$ cat src/rtl/word_serial_tx_pkg.sv
// Shared types and helpers for the word serial transmitter.
// Optional parity bit controlled by macro TX_PARITY_EN.
package tx_pkg;

   localparam int DATA_BITS = 8;

`ifdef TX_PARITY_EN
   localparam int PARITY_BITS = 1;

   typedef enum logic [2:0] {
      IDLE,
      ARM,
      START,
      DATA,
      PARITY,
      STOP,
      GAP
   } tx_state_e;
`else
   localparam int PARITY_BITS = 0;

   typedef enum logic [2:0] {
      IDLE,
      ARM,
      START,
      DATA,
      STOP,
      GAP
   } tx_state_e;
`endif

   // Baud periods in one frame: start + data + optional parity + stop bits.
   function automatic int frame_periods(input int stop_bits);
      return 1 + DATA_BITS + PARITY_BITS + stop_bits;
   endfunction

   function automatic logic byte_parity(input logic [DATA_BITS-1:0] b, input logic odd);
      return (^b) ^ odd;
   endfunction

endpackage

$ cat src/rtl/word_serial_tx_if.sv
// Word-load handshake and serial line bundle between a word source and the transmitter.
interface word_serial_tx_if #(
   parameter int NUM_BYTES = 4
);
   logic [8*NUM_BYTES-1:0] Data_In;
   logic                   Load;
   logic                   Busy;
   logic                   Serial_Out;
   logic                   Done;

   modport master (
      output Data_In,
      output Load,
      input  Busy,
      input  Serial_Out,
      input  Done
   );

   modport slave (
      input  Data_In,
      input  Load,
      output Busy,
      output Serial_Out,
      output Done
   );
endinterface

$ cat src/rtl/word_serial_tx_baud_tick_gen.sv
// Rising-edge detector on the shared baud square wave: one-CLK tick per baud period.
module baud_tick_gen (
   input  logic CLK,
   input  logic CLR,
   input  logic CLK_Baud,
   output logic tick
);

   logic baud_q;

   always_ff @(posedge CLK or posedge CLR) begin
      if (CLR) begin
         baud_q <= 1'b0;
      end else begin
         baud_q <= CLK_Baud;
      end
   end

   assign tick = CLK_Baud & ~baud_q;

endmodule

$ cat src/rtl/word_serial_tx.sv
// Word-to-UART transmitter: one word per Load, sent as NUM_BYTES frames LSB byte first.
// Parity bit per frame present only when macro TX_PARITY_EN is defined.
module word_serial_tx
   import tx_pkg::*;
#(
   parameter int NUM_BYTES  = 4,
   parameter int PARITY_ODD = 0,
   parameter int STOP_BITS  = 1,
   parameter int GAP_BITS   = 0
) (
   input  logic           CLK,
   input  logic           CLR,
   input  logic           CLK_Baud,
   word_serial_tx_if.slave tx
);

   localparam int W    = DATA_BITS * NUM_BYTES;
   localparam int BI_W = (NUM_BYTES > 1) ? $clog2(NUM_BYTES) : 1;

   tx_state_e             state_q, state_d;
   logic [W-1:0]          shift_q, shift_d;
   logic [BI_W-1:0]       byte_idx_q, byte_idx_d;
   logic [2:0]            bit_cnt_q, bit_cnt_d;
   logic                  out_q, out_d;
   logic                  busy_q, busy_d;
   logic                  done_q, done_d;
   logic                  tick;
   logic [DATA_BITS-1:0]  cur_byte;
   logic                  last_byte;

   baud_tick_gen u_tick (
      .CLK      (CLK),
      .CLR      (CLR),
      .CLK_Baud (CLK_Baud),
      .tick     (tick)
   );

   // The byte in flight always sits in the low bits; it is shifted away at the end of its frame.
   assign cur_byte  = shift_q[DATA_BITS-1:0];
   assign last_byte = (byte_idx_q == BI_W'(NUM_BYTES - 1));

   always_comb begin
      state_d    = state_q;
      shift_d    = shift_q;
      byte_idx_d = byte_idx_q;
      bit_cnt_d  = bit_cnt_q;
      out_d      = out_q;
      busy_d     = busy_q;
      done_d     = 1'b0;

      case (state_q)
         IDLE: begin
            out_d = 1'b1;
            if (tx.Load && !busy_q) begin
               shift_d    = tx.Data_In;
               byte_idx_d = '0;
               bit_cnt_d  = '0;
               busy_d     = 1'b1;
               state_d    = ARM;
            end
         end

         ARM: begin
            if (tick) begin
               out_d   = 1'b0;
               state_d = START;
            end
         end

         START: begin
            if (tick) begin
               out_d     = cur_byte[0];
               bit_cnt_d = '0;
               state_d   = DATA;
            end
         end

         DATA: begin
            if (tick) begin
               if (bit_cnt_q == 3'd7) begin
`ifdef TX_PARITY_EN
                  out_d   = byte_parity(cur_byte, PARITY_ODD != 0);
                  state_d = PARITY;
`else
                  out_d     = 1'b1;
                  bit_cnt_d = '0;
                  state_d   = STOP;
`endif
               end else begin
                  bit_cnt_d = bit_cnt_q + 3'd1;
                  out_d     = cur_byte[bit_cnt_q + 3'd1];
               end
            end
         end

`ifdef TX_PARITY_EN
         PARITY: begin
            if (tick) begin
               out_d     = 1'b1;
               bit_cnt_d = '0;
               state_d   = STOP;
            end
         end
`endif

         STOP: begin
            if (tick) begin
               if (bit_cnt_q == 3'(STOP_BITS - 1)) begin
                  bit_cnt_d = '0;
                  if (last_byte) begin
                     out_d   = 1'b1;
                     done_d  = 1'b1;
                     busy_d  = 1'b0;
                     state_d = IDLE;
                  end else begin
                     byte_idx_d = byte_idx_q + 1'b1;
                     shift_d    = shift_q >> DATA_BITS;
                     if (GAP_BITS > 0) begin
                        out_d   = 1'b1;
                        state_d = GAP;
                     end else begin
                        out_d   = 1'b0;
                        state_d = START;
                     end
                  end
               end else begin
                  bit_cnt_d = bit_cnt_q + 3'd1;
               end
            end
         end

         GAP: begin
            if (tick) begin
               if (bit_cnt_q == 3'(GAP_BITS - 1)) begin
                  bit_cnt_d = '0;
                  out_d     = 1'b0;
                  state_d   = START;
               end else begin
                  bit_cnt_d = bit_cnt_q + 3'd1;
               end
            end
         end

         default: begin
            out_d   = 1'b1;
            busy_d  = 1'b0;
            state_d = IDLE;
         end
      endcase
   end

   always_ff @(posedge CLK or posedge CLR) begin
      if (CLR) begin
         state_q    <= IDLE;
         shift_q    <= '0;
         byte_idx_q <= '0;
         bit_cnt_q  <= '0;
         out_q      <= 1'b1;
         busy_q     <= 1'b0;
         done_q     <= 1'b0;
      end else begin
         state_q    <= state_d;
         shift_q    <= shift_d;
         byte_idx_q <= byte_idx_d;
         bit_cnt_q  <= bit_cnt_d;
         out_q      <= out_d;
         busy_q     <= busy_d;
         done_q     <= done_d;
      end
   end

   assign tx.Serial_Out = out_q;
   assign tx.Busy       = busy_q;
   assign tx.Done       = done_q;

endmodule

$ cat src/flat_wrapper.sv
// flat-port wrapper written by rule: the top's interface ports become plain ports
module word_serial_tx_flat import tx_pkg::*;
#(
   parameter int NUM_BYTES  = 4,
   parameter int PARITY_ODD = 0,
   parameter int STOP_BITS  = 1,
   parameter int GAP_BITS   = 0
)
  (CLK, CLR, CLK_Baud, tx_Data_In, tx_Load, tx_Busy, tx_Serial_Out, tx_Done);
  word_serial_tx_if #(.NUM_BYTES(NUM_BYTES)) tx_i ();
  input  logic CLK;
  input  logic CLR;
  input  logic CLK_Baud;
  input wire logic [$bits(tx_i.Data_In)-1:0] tx_Data_In;
  input wire logic [$bits(tx_i.Load)-1:0] tx_Load;
  output wire logic [$bits(tx_i.Busy)-1:0] tx_Busy;
  output wire logic [$bits(tx_i.Serial_Out)-1:0] tx_Serial_Out;
  output wire logic [$bits(tx_i.Done)-1:0] tx_Done;
  assign tx_i.Data_In = tx_Data_In;
  assign tx_i.Load = tx_Load;
  assign tx_Busy = tx_i.Busy;
  assign tx_Serial_Out = tx_i.Serial_Out;
  assign tx_Done = tx_i.Done;
  word_serial_tx #(.NUM_BYTES(NUM_BYTES), .PARITY_ODD(PARITY_ODD), .STOP_BITS(STOP_BITS), .GAP_BITS(GAP_BITS)) u_core (.CLK(CLK), .CLR(CLR), .CLK_Baud(CLK_Baud), .tx(tx_i));
endmodule
$ cat config.mk
export PLATFORM = ihp-sg13g2
export DESIGN_NAME = word_serial_tx_flat
export DESIGN_NICKNAME = d
export VERILOG_FILES = /design/src/rtl/word_serial_tx_pkg.sv /design/src/rtl/word_serial_tx_if.sv /design/src/rtl/word_serial_tx_baud_tick_gen.sv /design/src/rtl/word_serial_tx.sv /design/src/flat_wrapper.sv
export SDC_FILE = /design/constraint.sdc
export NUM_CORES = 1
export LEC_CHECK = 0
export BUFFER_PORTS_ARGS = -buffer_cell sg13g2_buf_2
export CAP_MARGIN = 0
export CORE_MARGIN = 20
export CORE_UTILIZATION = 36
export CTS_BUF_LIST = sg13g2_buf_8
export DETAILED_ROUTE_END_ITERATION = 10
export SLEW_MARGIN = 25
export SYNTH_ARGS = -nofsm -noshare
export SYNTH_HDL_FRONTEND = slang
export SYNTH_SLANG_ARGS = --single-unit
$ cat constraint.sdc
create_clock -name CLK -period 1.5 [get_ports CLK]
set_input_delay 0.225 -clock CLK [delete_from_list [all_inputs] [get_ports CLK]]
set_output_delay 0.225 -clock CLK [all_outputs]
set_load 0.005 [all_outputs]
==> results of run 1 <==
-- power breakdown --
group          total (mW)  internal, mW  switching [mW]
Clock               0.746         0.448           0.298
Combinational       0.936         0.444           0.491
Sequential           2.41          2.24           0.173
Total                4.10          3.13           0.962
-- sequential cells by signal, indices dropped and copies added, names as in the netlist --
register              cells
u_core.u_tick.baud_q      1
u_core.tx.Done            1
u_core.shift_q           32
u_core.tx.Serial_Out      1
u_core.byte_idx_q         2
u_core.state_q            3
u_core.tx.Busy            1
u_core.bit_cnt_q          3
-- cells in the final DEF (no fill, tap or decap), types with 2 or more instances in the layout --
cell,instances
a22oi_1,10
nand2b_1,7
a21o_1,4
o21ai_1,34
dfrbpq_1,44
inv_1,17
buf_2,42
buf_1,30
a21oi_1,34
buf_8,9
mux2_1,5
nor3_1,5
nand3_1,4
and2_1,27
nor2b_1,6
nand2_1,31
nor2_1,7
nand4_1,2
-- metal layers --
| metal | global-route usage [%] | vias to the layer above |
|---|---|---|
| Metal5 | 0 | - |
| Metal1 | - | 1030 |
| Metal2 | 10.8 | 767 |
| Metal4 | 0 | 0 |
| Metal3 | 7.49 | 12 |
-- cells by family (layout without fill, tap and decap cells) --
| logic type | count (synthesis) | count (layout) |
|---|---|---|
| flops | 44 | 44 |
| compound gates | 82 | 82 |
| buf+inv | 32 | 98 |
| xor+xnor | 1 | 1 |
| mux | 5 | 5 |
| simple gates | 92 | 92 |
-- per-stage QoR --
stage / cells / hold slack [ps]
after floorplan: 256 / 257
after global placement: 309 / 270
after detailed placement: 309 / 275
after CTS: 322 / 145
after global routing: 322 / 144
final: 322 / 154
-- worst paths after layout --
path / from / end / slack (ps) / depth (start not counted)
worst min-delay path: CLK_Baud / u_core.u_tick.baud_q$_DFF_PP0_ / 150 / 1
min in group asynchronous: CLR / u_core.shift_q[18]$_DFFE_PP0P_ / 480 / 3
worst max register to register: u_core.bit_cnt_q[1]$_DFFE_PP0P_ / u_core.shift_q[16]$_DFFE_PP0P_ / 260 / 6
worst min register to register: u_core.shift_q[19]$_DFFE_PP0P_ / u_core.shift_q[19]$_DFFE_PP0P_ / 280 / 2
worst max-delay path: u_core.bit_cnt_q[1]$_DFFE_PP0P_ / u_core.shift_q[16]$_DFFE_PP0P_ / 260 / 6
max in group asynchronous: CLR / u_core.bit_cnt_q[2]$_DFFE_PP0P_ / 730 / 4
-- worst register-to-register path, stage by stage (launching register included) --
cell,delay (ps)
dfrbpq_1,220
nor3_2,140
nand4_1,180
a21o_1,230
buf_2,130
buf_1,120
o21ai_1,100
-- layout make-up --
| cell class | count | area (sq um) | area share, % |
|---|---|---|---|
| sequential | 44 | 2160 | 45.7 |
| clock inverter | 4 | 21.8 | 0.461 |
| clock buffer | 9 | 212 | 4.50 |
| inverter | 13 | 70.8 | 1.50 |
| multi-input combinational | 180 | 1660 | 35.2 |
| timing repair buffer | 72 | 599 | 12.7 |
==> run_results.csv, run 1 <==
group,metric,value,unit
placement,routabilityCongestion,0.509,
placement,hpwl,5.55,mm
logic_synthesis,synth_seq_area_share,51.3,%
floorplan,core,11000,sq um
layout,utilization,43.0,%
pwr,p_total,4.10,mW
worst_setup_path,path_cells,"nor3_2 > nand4_1 > a21o_1 > buf_2 > buf_1 > o21ai_1",
sta,tns,0,ps
logic_synthesis,synth_xor_area_share,0.346,%
pwr,power.leakage,411,nW
logic_synthesis,synth_comb_area_leader,"simple AND/OR/NAND/NOR gates",
placement,port_buffers,38,
pwr,p_per_area,867,nW/um^2
route,drtIter0Drc,94,
route,wl_metal2,3.63,mm
logic_synthesis,synth_top_area_share,51.3,%
floorplan,row_count,27,
global_routing,grt_max_degree,9,
clocking,post_cts_resized,0,
layout,postLayoutCellArea,4720,sq um
global_routing,grt_overflow,0,
route,routed-wl-metal4,79,um
placement,post-place-ws,162,ps
clocking,cts_buffers,9,
sta,rsz0062_at_grt,"false",
clocking,clockBufferDepth,2,
global_routing,grt_usage,4.48,%
clocking,cts_tree,"built",
route,wl,6.94,mm
job,cap_violations,0,
route,route.metal3.wl,3.24,mm
outcome,status,"finished, final reports clean",
worst_setup_path,crit_path_end_kind,"register",
worst_setup_path,arrival,1290,ps
worst_setup_path,cp-start-kind,"register",
logic_synthesis,ys_top_cells_by_count,"44 x dfrbpq_1, 34 x a21oi_1, 34 x o21ai_1",
sta,worstMarginPinSlew,242,ps
floorplan,die_w,148,um
clocking,path_clk_slew,30,ps
sta,finalCritPeriodShare,82.5,%
sta,fmax,808,MHz
sta,finalHoldViolations,0,
logic_synthesis,muxShareOfSynthArea,2.16,%
logic_synthesis,ys_seq_elements,44,
clocking,cts_sinks,44,
layout,n_antenna_cell,0,
sta,drv_slew,0,
clocking,h-tree-depth,3,
logic_synthesis,synth_top_area_cell,"dfrbpq_1",
worst_setup_path,cp_max_fo,8,
worst_setup_path,crit_slowest_cell,"a21o_1",
sta,skew,2.57,ps
global_routing,grt_pass1_wl,10.7,mm
global_routing,grt_pass1_vias,1798,
route,dr.pass1.iters,4,
worst_setup_path,max_stage_delay,230,ps
logic_synthesis,synth_cells,256,
clocking,cts_setup_buffers,0,
layout,nFillCells,703,
clocking,clk-insertion-delay-late,170,ps
layout,final_nets,356,
sta,fin_ws,263,ps
sta,slew_headroom,90.3,%
floorplan,start_util,38.3,%
worst_setup_path,critPathKind,"reg -> reg",
logic_synthesis,syn_area_per_cell,16.4,sq um
clocking,hold_buffers,0,
route,top_layer,"Metal4",
route,ant_nets,0,
layout,drive_gt1_share,16.1,%
pwr,ir_drop,0.00818,V
floorplan,fp.dieH,148,um
logic_synthesis,syn_area,4200,sq um
logic_synthesis,ys.warnings.count,1,
floorplan,taps,0,
logic_synthesis,synth_nets,292,
sta,min_period,1240,ps
sta,finalSetupViolations,0,
logic_synthesis,synth_area_leaders,"dfrbpq_1 51%, a21oi_1 7.3%, o21ai_1 7.3%",
route,wl_per_cell,21.6,um
worst_setup_path,cp_top_family,"compound AO/OA/AOI/OAI gates",
floorplan,die_area,21900,sq um
worst_setup_path,worst-path-buf-inv,2,
clocking,root_buffer,"buf_8",
floorplan,ioPinCount,39,
logic_synthesis,synthFlopType,"dfrbpq_1",
worst_setup_path,required,1550,ps
hold_path,hold_class,"in -> reg",
route,vias,1809,
global_routing,antenna_found_initial,0,
layout,syn_to_final_growth,12.4,%
logic_synthesis,yosys.area_share.simple,18.6,%
route,drc_errors,0,
logic_synthesis,synth_cell_types,24,
placement,place_area,4490,sq um
sta,drv_fanout,0,
logic_synthesis,synth-compound-area-share,18.5,%
route,via_per_inst,5.62,
logic_synthesis,yosysMostFrequentCell,"dfrbpq_1",
(Power assumes the default switching activity.)
==> run 2, diff against run 1 <==
Clock period 1.5 ns to 1.2 ns, I/O delays scaled along.
==> run_results.csv, run 2 (synthesis results as in run 1) <==
group,metric,value,unit
worst_setup_path,cp-endpoint,"u_core.shift_q[25]$_DFFE_PP0P_",
global_routing,grt_use_metal2,11.2,%
outcome,status,"finished, final reports clean",
worst_setup_path,path_cells,"nor3_2 > nand4_1 > a21o_1 > buf_4 > buf_2 > a22oi_1 > inv_1",
layout,utilization,44.3,%
floorplan,die_area,21900,sq um
layout,drive_gt1_share,19.2,%
job,cap_violations,0,
pwr,p_comb_share,24.1,%
worst_setup_path,arrival,1170,ps
placement,port_buffers,38,
layout,top_regs,"u_core.shift_q x32, u_core.bit_cnt_q x3, u_core.state_q x3",
sta,finalHoldViolations,0,
pwr,clkPwrFrac,17.8,%
route,dr.pass1.iters,5,
global_routing,grt_max_degree,9,
worst_setup_path,cp_top_family,"simple AND/OR/NAND/NOR gates",
floorplan,die_w,148,um
route,drtIter0Drc,93,
sta,tns,0,ps
clocking,cts_sinks,44,
worst_setup_path,crit_start,"u_core.bit_cnt_q[0]$_DFFE_PP0P_",
clocking,root_buffer,"buf_8",
route,wl,7.44,mm
global_routing,use_metal3,8.57,%
global_routing,grt.busiest_layer,"Metal2",
sta,skew,2.76,ps
sta,finalCritPeriodShare,92.4,%
layout,syn_to_final_growth,15.7,%
route,via_per_inst,5.70,
route,drc_errors,0,
global_routing,metal4_usage,0,%
route,wl_per_cell,22.3,um
sta,drv_fanout,0,
layout,final_common_cell,"buf_2",
worst_setup_path,rr_startpoint,"u_core.bit_cnt_q[0]$_DFFE_PP0P_",
sta,finalSetupViolations,0,
worst_setup_path,max_stage_delay,190,ps
clocking,cts_buffers,9,
hold_path,hold_class,"in -> reg",
floorplan,fp.dieH,148,um
worst_setup_path,r2r_slack,90,ps
floorplan,taps,0,
pwr,ir_drop,0.00759,V
route,vias,1897,
placement,routabilityCongestion,0.512,
clocking,path_clk_slew,30,ps
layout,top_register,"u_core.shift_q",
worst_setup_path,reg2regPathDepth,7,
pwr,p_int,3.97,mW
floorplan,core,11000,sq um
worst_setup_path,crit_path_end_kind,"register",
placement,hpwl,5.85,mm
global_routing,grt_pass1_wl,11.8,mm
sta,fmax,902,MHz
pwr,p_per_area,1080,nW/um^2
clocking,cts_tree,"built",
global_routing,grt_usage,4.87,%
pwr,power.net_switching,1.26,mW
global_routing,grt_pass1_vias,2025,
layout,final_nets,367,
worst_setup_path,required,1260,ps
worst_setup_path,critPathKind,"reg -> reg",
route,ant_nets,0,
worst_setup_path,crit_slowest_cell,"dfrbpq_1",
sta,worstMarginPinSlew,251,ps
clocking,h-tree-depth,3,
pwr,power.leakage,406,nW
floorplan,row_count,27,
global_routing,grt_overflow,0,
worst_setup_path,cp-start-kind,"register",
sta,rsz0062_at_grt,"false",
clocking,hold_buffers,0,
worst_setup_path,crit_cells,7,
sta,drv_slew,0,
layout,largest_reg_flops,32,
clocking,clockBufferDepth,2,
pwr,swShare,24.0,%
sta,slew_headroom,90.0,%
worst_setup_path,r2r_end,"u_core.shift_q[25]$_DFFE_PP0P_",
layout,nFillCells,681,
pwr,pwr-share-seq,58.1,%
worst_setup_path,cp_max_fo,7,
clocking,clk-insertion-delay-late,170,ps
global_routing,antenna_found_initial,0,
floorplan,start_util,38.3,%
worst_setup_path,worst-path-buf-inv,3,
layout,final_cell_mix,"45 x buf_2, 44 x dfrbpq_1, 34 x a21oi_1, 34 x o21ai_1, 32 x buf_1",
pwr,p_total,5.22,mW
floorplan,ioPinCount,39,
layout,n_antenna_cell,0,
sta,min_period,1110,ps
==> run 2: cell types whose count changed in the layout (fill, tap and decap cells not counted) <==
cell	previous run	this run
buf_4	0	6
buf_2	42	45
buf_1	30	32
and2_1	27	26
and2_2	0	1
nand2_1	31	30
nand2_2	0	1
nor2_1	7	6
nor2_2	0	1
==> run 2: timing repair <==
action / in CTS / in global routing
endpoints found under the setup margin: 0 / 26
resized for setup: 0 / 5
setup buffers: 0 / 1
==> run 2: worst reg2reg max path, stage delays in order, from the launching register on <==
cell	delay [ps]
dfrbpq_1	190
nor3_2	130
nand4_1	160
a21o_1	170
buf_4	100
buf_2	100
a22oi_1	100
inv_1	40
==> run 2: cell type report <==
type | count | area (sq um) | area share (%)
repair buffers | 83 | 728 | 15.0
inverters | 13 | 70.8 | 1.46
clock inverters | 4 | 21.8 | 0.448
flip-flops and latches | 44 | 2160 | 44.4
multi-input cells | 180 | 1670 | 34.4
clock buffers | 9 | 212 | 4.37
==> run 2: worst min path at each step <==
stage                                        start  cells past startpoint  slack (ps)                              to
global placement    u_core.shift_q[20]$_DFFE_PP0P_                      2         270  u_core.shift_q[20]$_DFFE_PP0P_
detailed placement  u_core.shift_q[14]$_DFFE_PP0P_                      2         270  u_core.shift_q[14]$_DFFE_PP0P_
CTS                                       CLK_Baud                      1         100  u_core.u_tick.baud_q$_DFF_PP0_
floorplan                                 CLK_Baud                      0         210  u_core.u_tick.baud_q$_DFF_PP0_
finish                                    CLK_Baud                      1         110  u_core.u_tick.baud_q$_DFF_PP0_
global route                              CLK_Baud                      1          90  u_core.u_tick.baud_q$_DFF_PP0_
==> run 2: power by group through the flow <==
stage	sequential [mW]	clock (mW)	combinational, mW
floorplan	2.95	0	1.06
global placement	3.04	0	1.21
detailed placement	3.05	0	1.24
global route	3.08	1.00	1.42
finish	3.04	0.930	1.26
CTS	3.03	0.958	1.24
==> run 2: layer usage <==
| layer | routed length [um] | share of wire [%] |
|---|---|---|
| Metal5 | 0 | 0 |
| Metal4 | 85 | 1.1 |
| Metal3 | 3520 | 47 |
| Metal2 | 3830 | 52 |
==> run 2: per-stage QoR <==
step | instances | setup WS [ps] | cell area (sq um) | hold slack (ps)
finish | 333 | 91.0 | 4860 | 110
global placement | 319 | 55.0 | 4600 | 269
detailed placement | 319 | 28.3 | 4600 | 275
floorplan | 256 | 44.4 | 4200 | 212
global route | 333 | 2.36 | 4860 | 93.1
CTS | 332 | 80.0 | 4840 | 100
==> run 3, diff against run 2 <==
==> constraint.sdc (replaced) <==
create_clock -name CLK -period 1.2 [get_ports CLK]
set_input_delay 0.12 -clock CLK [delete_from_list [all_inputs] [get_ports CLK]]
set_output_delay 0.12 -clock CLK [all_outputs]
set_load 0.005 [all_outputs]
==> run_results.csv, run 3 (synthesis results as in run 1) <==
group,metric,value,unit
outcome,status,"finished, final reports clean",
route,wl_metal2,4.08,mm
pwr,p_per_area,1080,nW/um^2
layout,final_cell_mix,"46 x buf_2, 44 x dfrbpq_1, 34 x a21oi_1, 34 x o21ai_1, 33 x buf_1",
sta,skew,3.71,ps
floorplan,fp.dieH,148,um
layout,utilization,44.1,%
global_routing,grt_max_degree,9,
route,route.metal3.wl,3.43,mm
worst_setup_path,cp_max_fo,8,
sta,drv_fanout,0,
route,wl,7.53,mm
worst_setup_path,crit_path_end_kind,"register",
route,via_per_inst,5.58,
floorplan,start_util,38.3,%
worst_setup_path,rr_startpoint,"u_core.bit_cnt_q[0]$_DFFE_PP0P_",
clocking,cts_tree,"built",
route,ant_nets,0,
worst_setup_path,r2r_slack,60,ps
layout,final_nets,367,
hold_path,hold_end,"u_core.u_tick.baud_q$_DFF_PP0_",
placement,place_area,4590,sq um
route,drc_errors,0,
worst_setup_path,required,1240,ps
worst_setup_path,r2r_end,"u_core.shift_q[14]$_DFFE_PP0P_",
route,vias,1859,
worst_setup_path,critPathKind,"reg -> reg",
hold_path,hold_class,"in -> reg",
global_routing,grt_pass1_wl,11.7,mm
worst_setup_path,cp-start-kind,"register",
layout,stdcell_count,333,
sta,fin_ws,62.5,ps
hold_path,worstHoldStart,"CLK_Baud",
clocking,h-tree-depth,3,
sta,holdWs,55.0,ps
hold_path,min_path_cells,1,
placement,port_buffers,38,
floorplan,row_count,27,
layout,n_antenna_cell,0,
layout,top_register,"u_core.shift_q",
worst_setup_path,arrival,1180,ps
route,dr.pass1.iters,4,
clocking,cts_sinks,44,
layout,top_regs,"u_core.shift_q x32, u_core.bit_cnt_q x3, u_core.state_q x3",
sta,worstMarginPinSlew,240,ps
global_routing,grt_overflow,0,
route,drtIter0Drc,105,
sta,fmax,879,MHz
layout,largest_reg_flops,32,
clocking,root_buffer,"buf_8",
sta,finalHoldViolations,0,
sta,finalCritPeriodShare,94.8,%
route,wl_per_cell,22.6,um
floorplan,ioPinCount,39,
job,cap_violations,0,
placement,hpwl,5.89,mm
global_routing,antenna_found_initial,0,
sta,finalSetupViolations,0,
sta,drv_slew,0,
placement,post-place-ws,76.2,ps
floorplan,die_area,21900,sq um
floorplan,die_w,148,um
worst_setup_path,reg2regPathDepth,6,
clocking,clockBufferDepth,2,
layout,final_common_cell,"buf_2",
clocking,path_clk_slew,30,ps
clocking,clk-insertion-delay-late,170,ps
floorplan,taps,0,
layout,postLayoutCellArea,4840,sq um
clocking,cts_buffers,9,
layout,drive_gt1_share,18.6,%
route,routed-wl-metal4,23,um
layout,syn_to_final_growth,15.4,%
floorplan,core,11000,sq um
pwr,ir_drop,0.00860,V
placement,dp.cells,319,
pwr,power.leakage,405,nW
sta,min_period,1140,ps
global_routing,grt_usage,4.83,%
sta,slew_headroom,90.4,%
sta,rsz0062_at_grt,"true",
placement,routabilityCongestion,0.512,
global_routing,grt_pass1_vias,1974,
run 3: cell count changes in the layout (fill, tap and decap cells not counted):
cell / change
buf_2: +1
buf_1: +1
and2_1: +1
buf_4: -2
and2_2: -1
run 3: stage by stage:
step                      setup TNS (ps)  total power [mW]
after floorplan                        0              4.01
after detailed placement               0              4.29
after global routing                -114              5.50
after global placement                 0              4.24
final                                  0              5.23
after CTS                              0              5.24
run 3: critical path, cell delays in order (launching register included):
cell and delay [ps]:
dfrbpq_1 190, nor3_2 140, nand4_1 180, a21o_1 170
buf_2 120, buf_2 120, o21ai_1 100
run 3: power by group:
part / total, mW / switching [mW] / internal [mW]
clock: 0.948 / 0.386 / 0.561
sequential: 3.03 / 0.231 / 2.80
combinational: 1.25 / 0.648 / 0.599
run 3: final cells by class:
cell class	instances	area, sq um
repair buffers	83	715
inverters	13	70.8
clock inverters	4	21.8
clock buffers	9	212
flip-flops and latches	44	2160
fillers	694	6130
multi-input cells	180	1670
run 3: timing repair:
| action | in CTS | in global routing |
|---|---|---|
| resized for setup | 0 | 4 |
| endpoints found under the setup margin | 0 | 16 |
| hold buffers | 0 | 0 |
| setup buffers | 0 | 1 |
run 3: how the worst max path moves through the flow:
stage | endpoint | slack, ps | depth (start not counted) | from
global placement | u_core.state_q[2]$_DFFE_PP0P_ | 90 | 5 | u_core.bit_cnt_q[2]$_DFFE_PP0P_
global route | u_core.shift_q[13]$_DFFE_PP0P_ | -30 | 6 | u_core.bit_cnt_q[0]$_DFFE_PP0P_
CTS | u_core.tx.Serial_Out$_DFFE_PP1P_ | 70 | 5 | u_core.bit_cnt_q[2]$_DFFE_PP0P_
detailed placement | u_core.shift_q[21]$_DFFE_PP0P_ | 80 | 7 | CLK_Baud
finish | u_core.shift_q[14]$_DFFE_PP0P_ | 60 | 6 | u_core.bit_cnt_q[0]$_DFFE_PP0P_
floorplan | u_core.bit_cnt_q[0]$_DFFE_PP0P_ | 100 | 1 | CLR
run 3: routing by layer:
layer | up-vias | global-route usage (%) | part of all wire (%)
Metal2 | 803 | 11.4 | 54
Metal3 | 6 | 8.27 | 46
Metal5 | - | 0 | 0
Metal1 | 1050 | - | -
Metal4 | 0 | 0 | 0.31
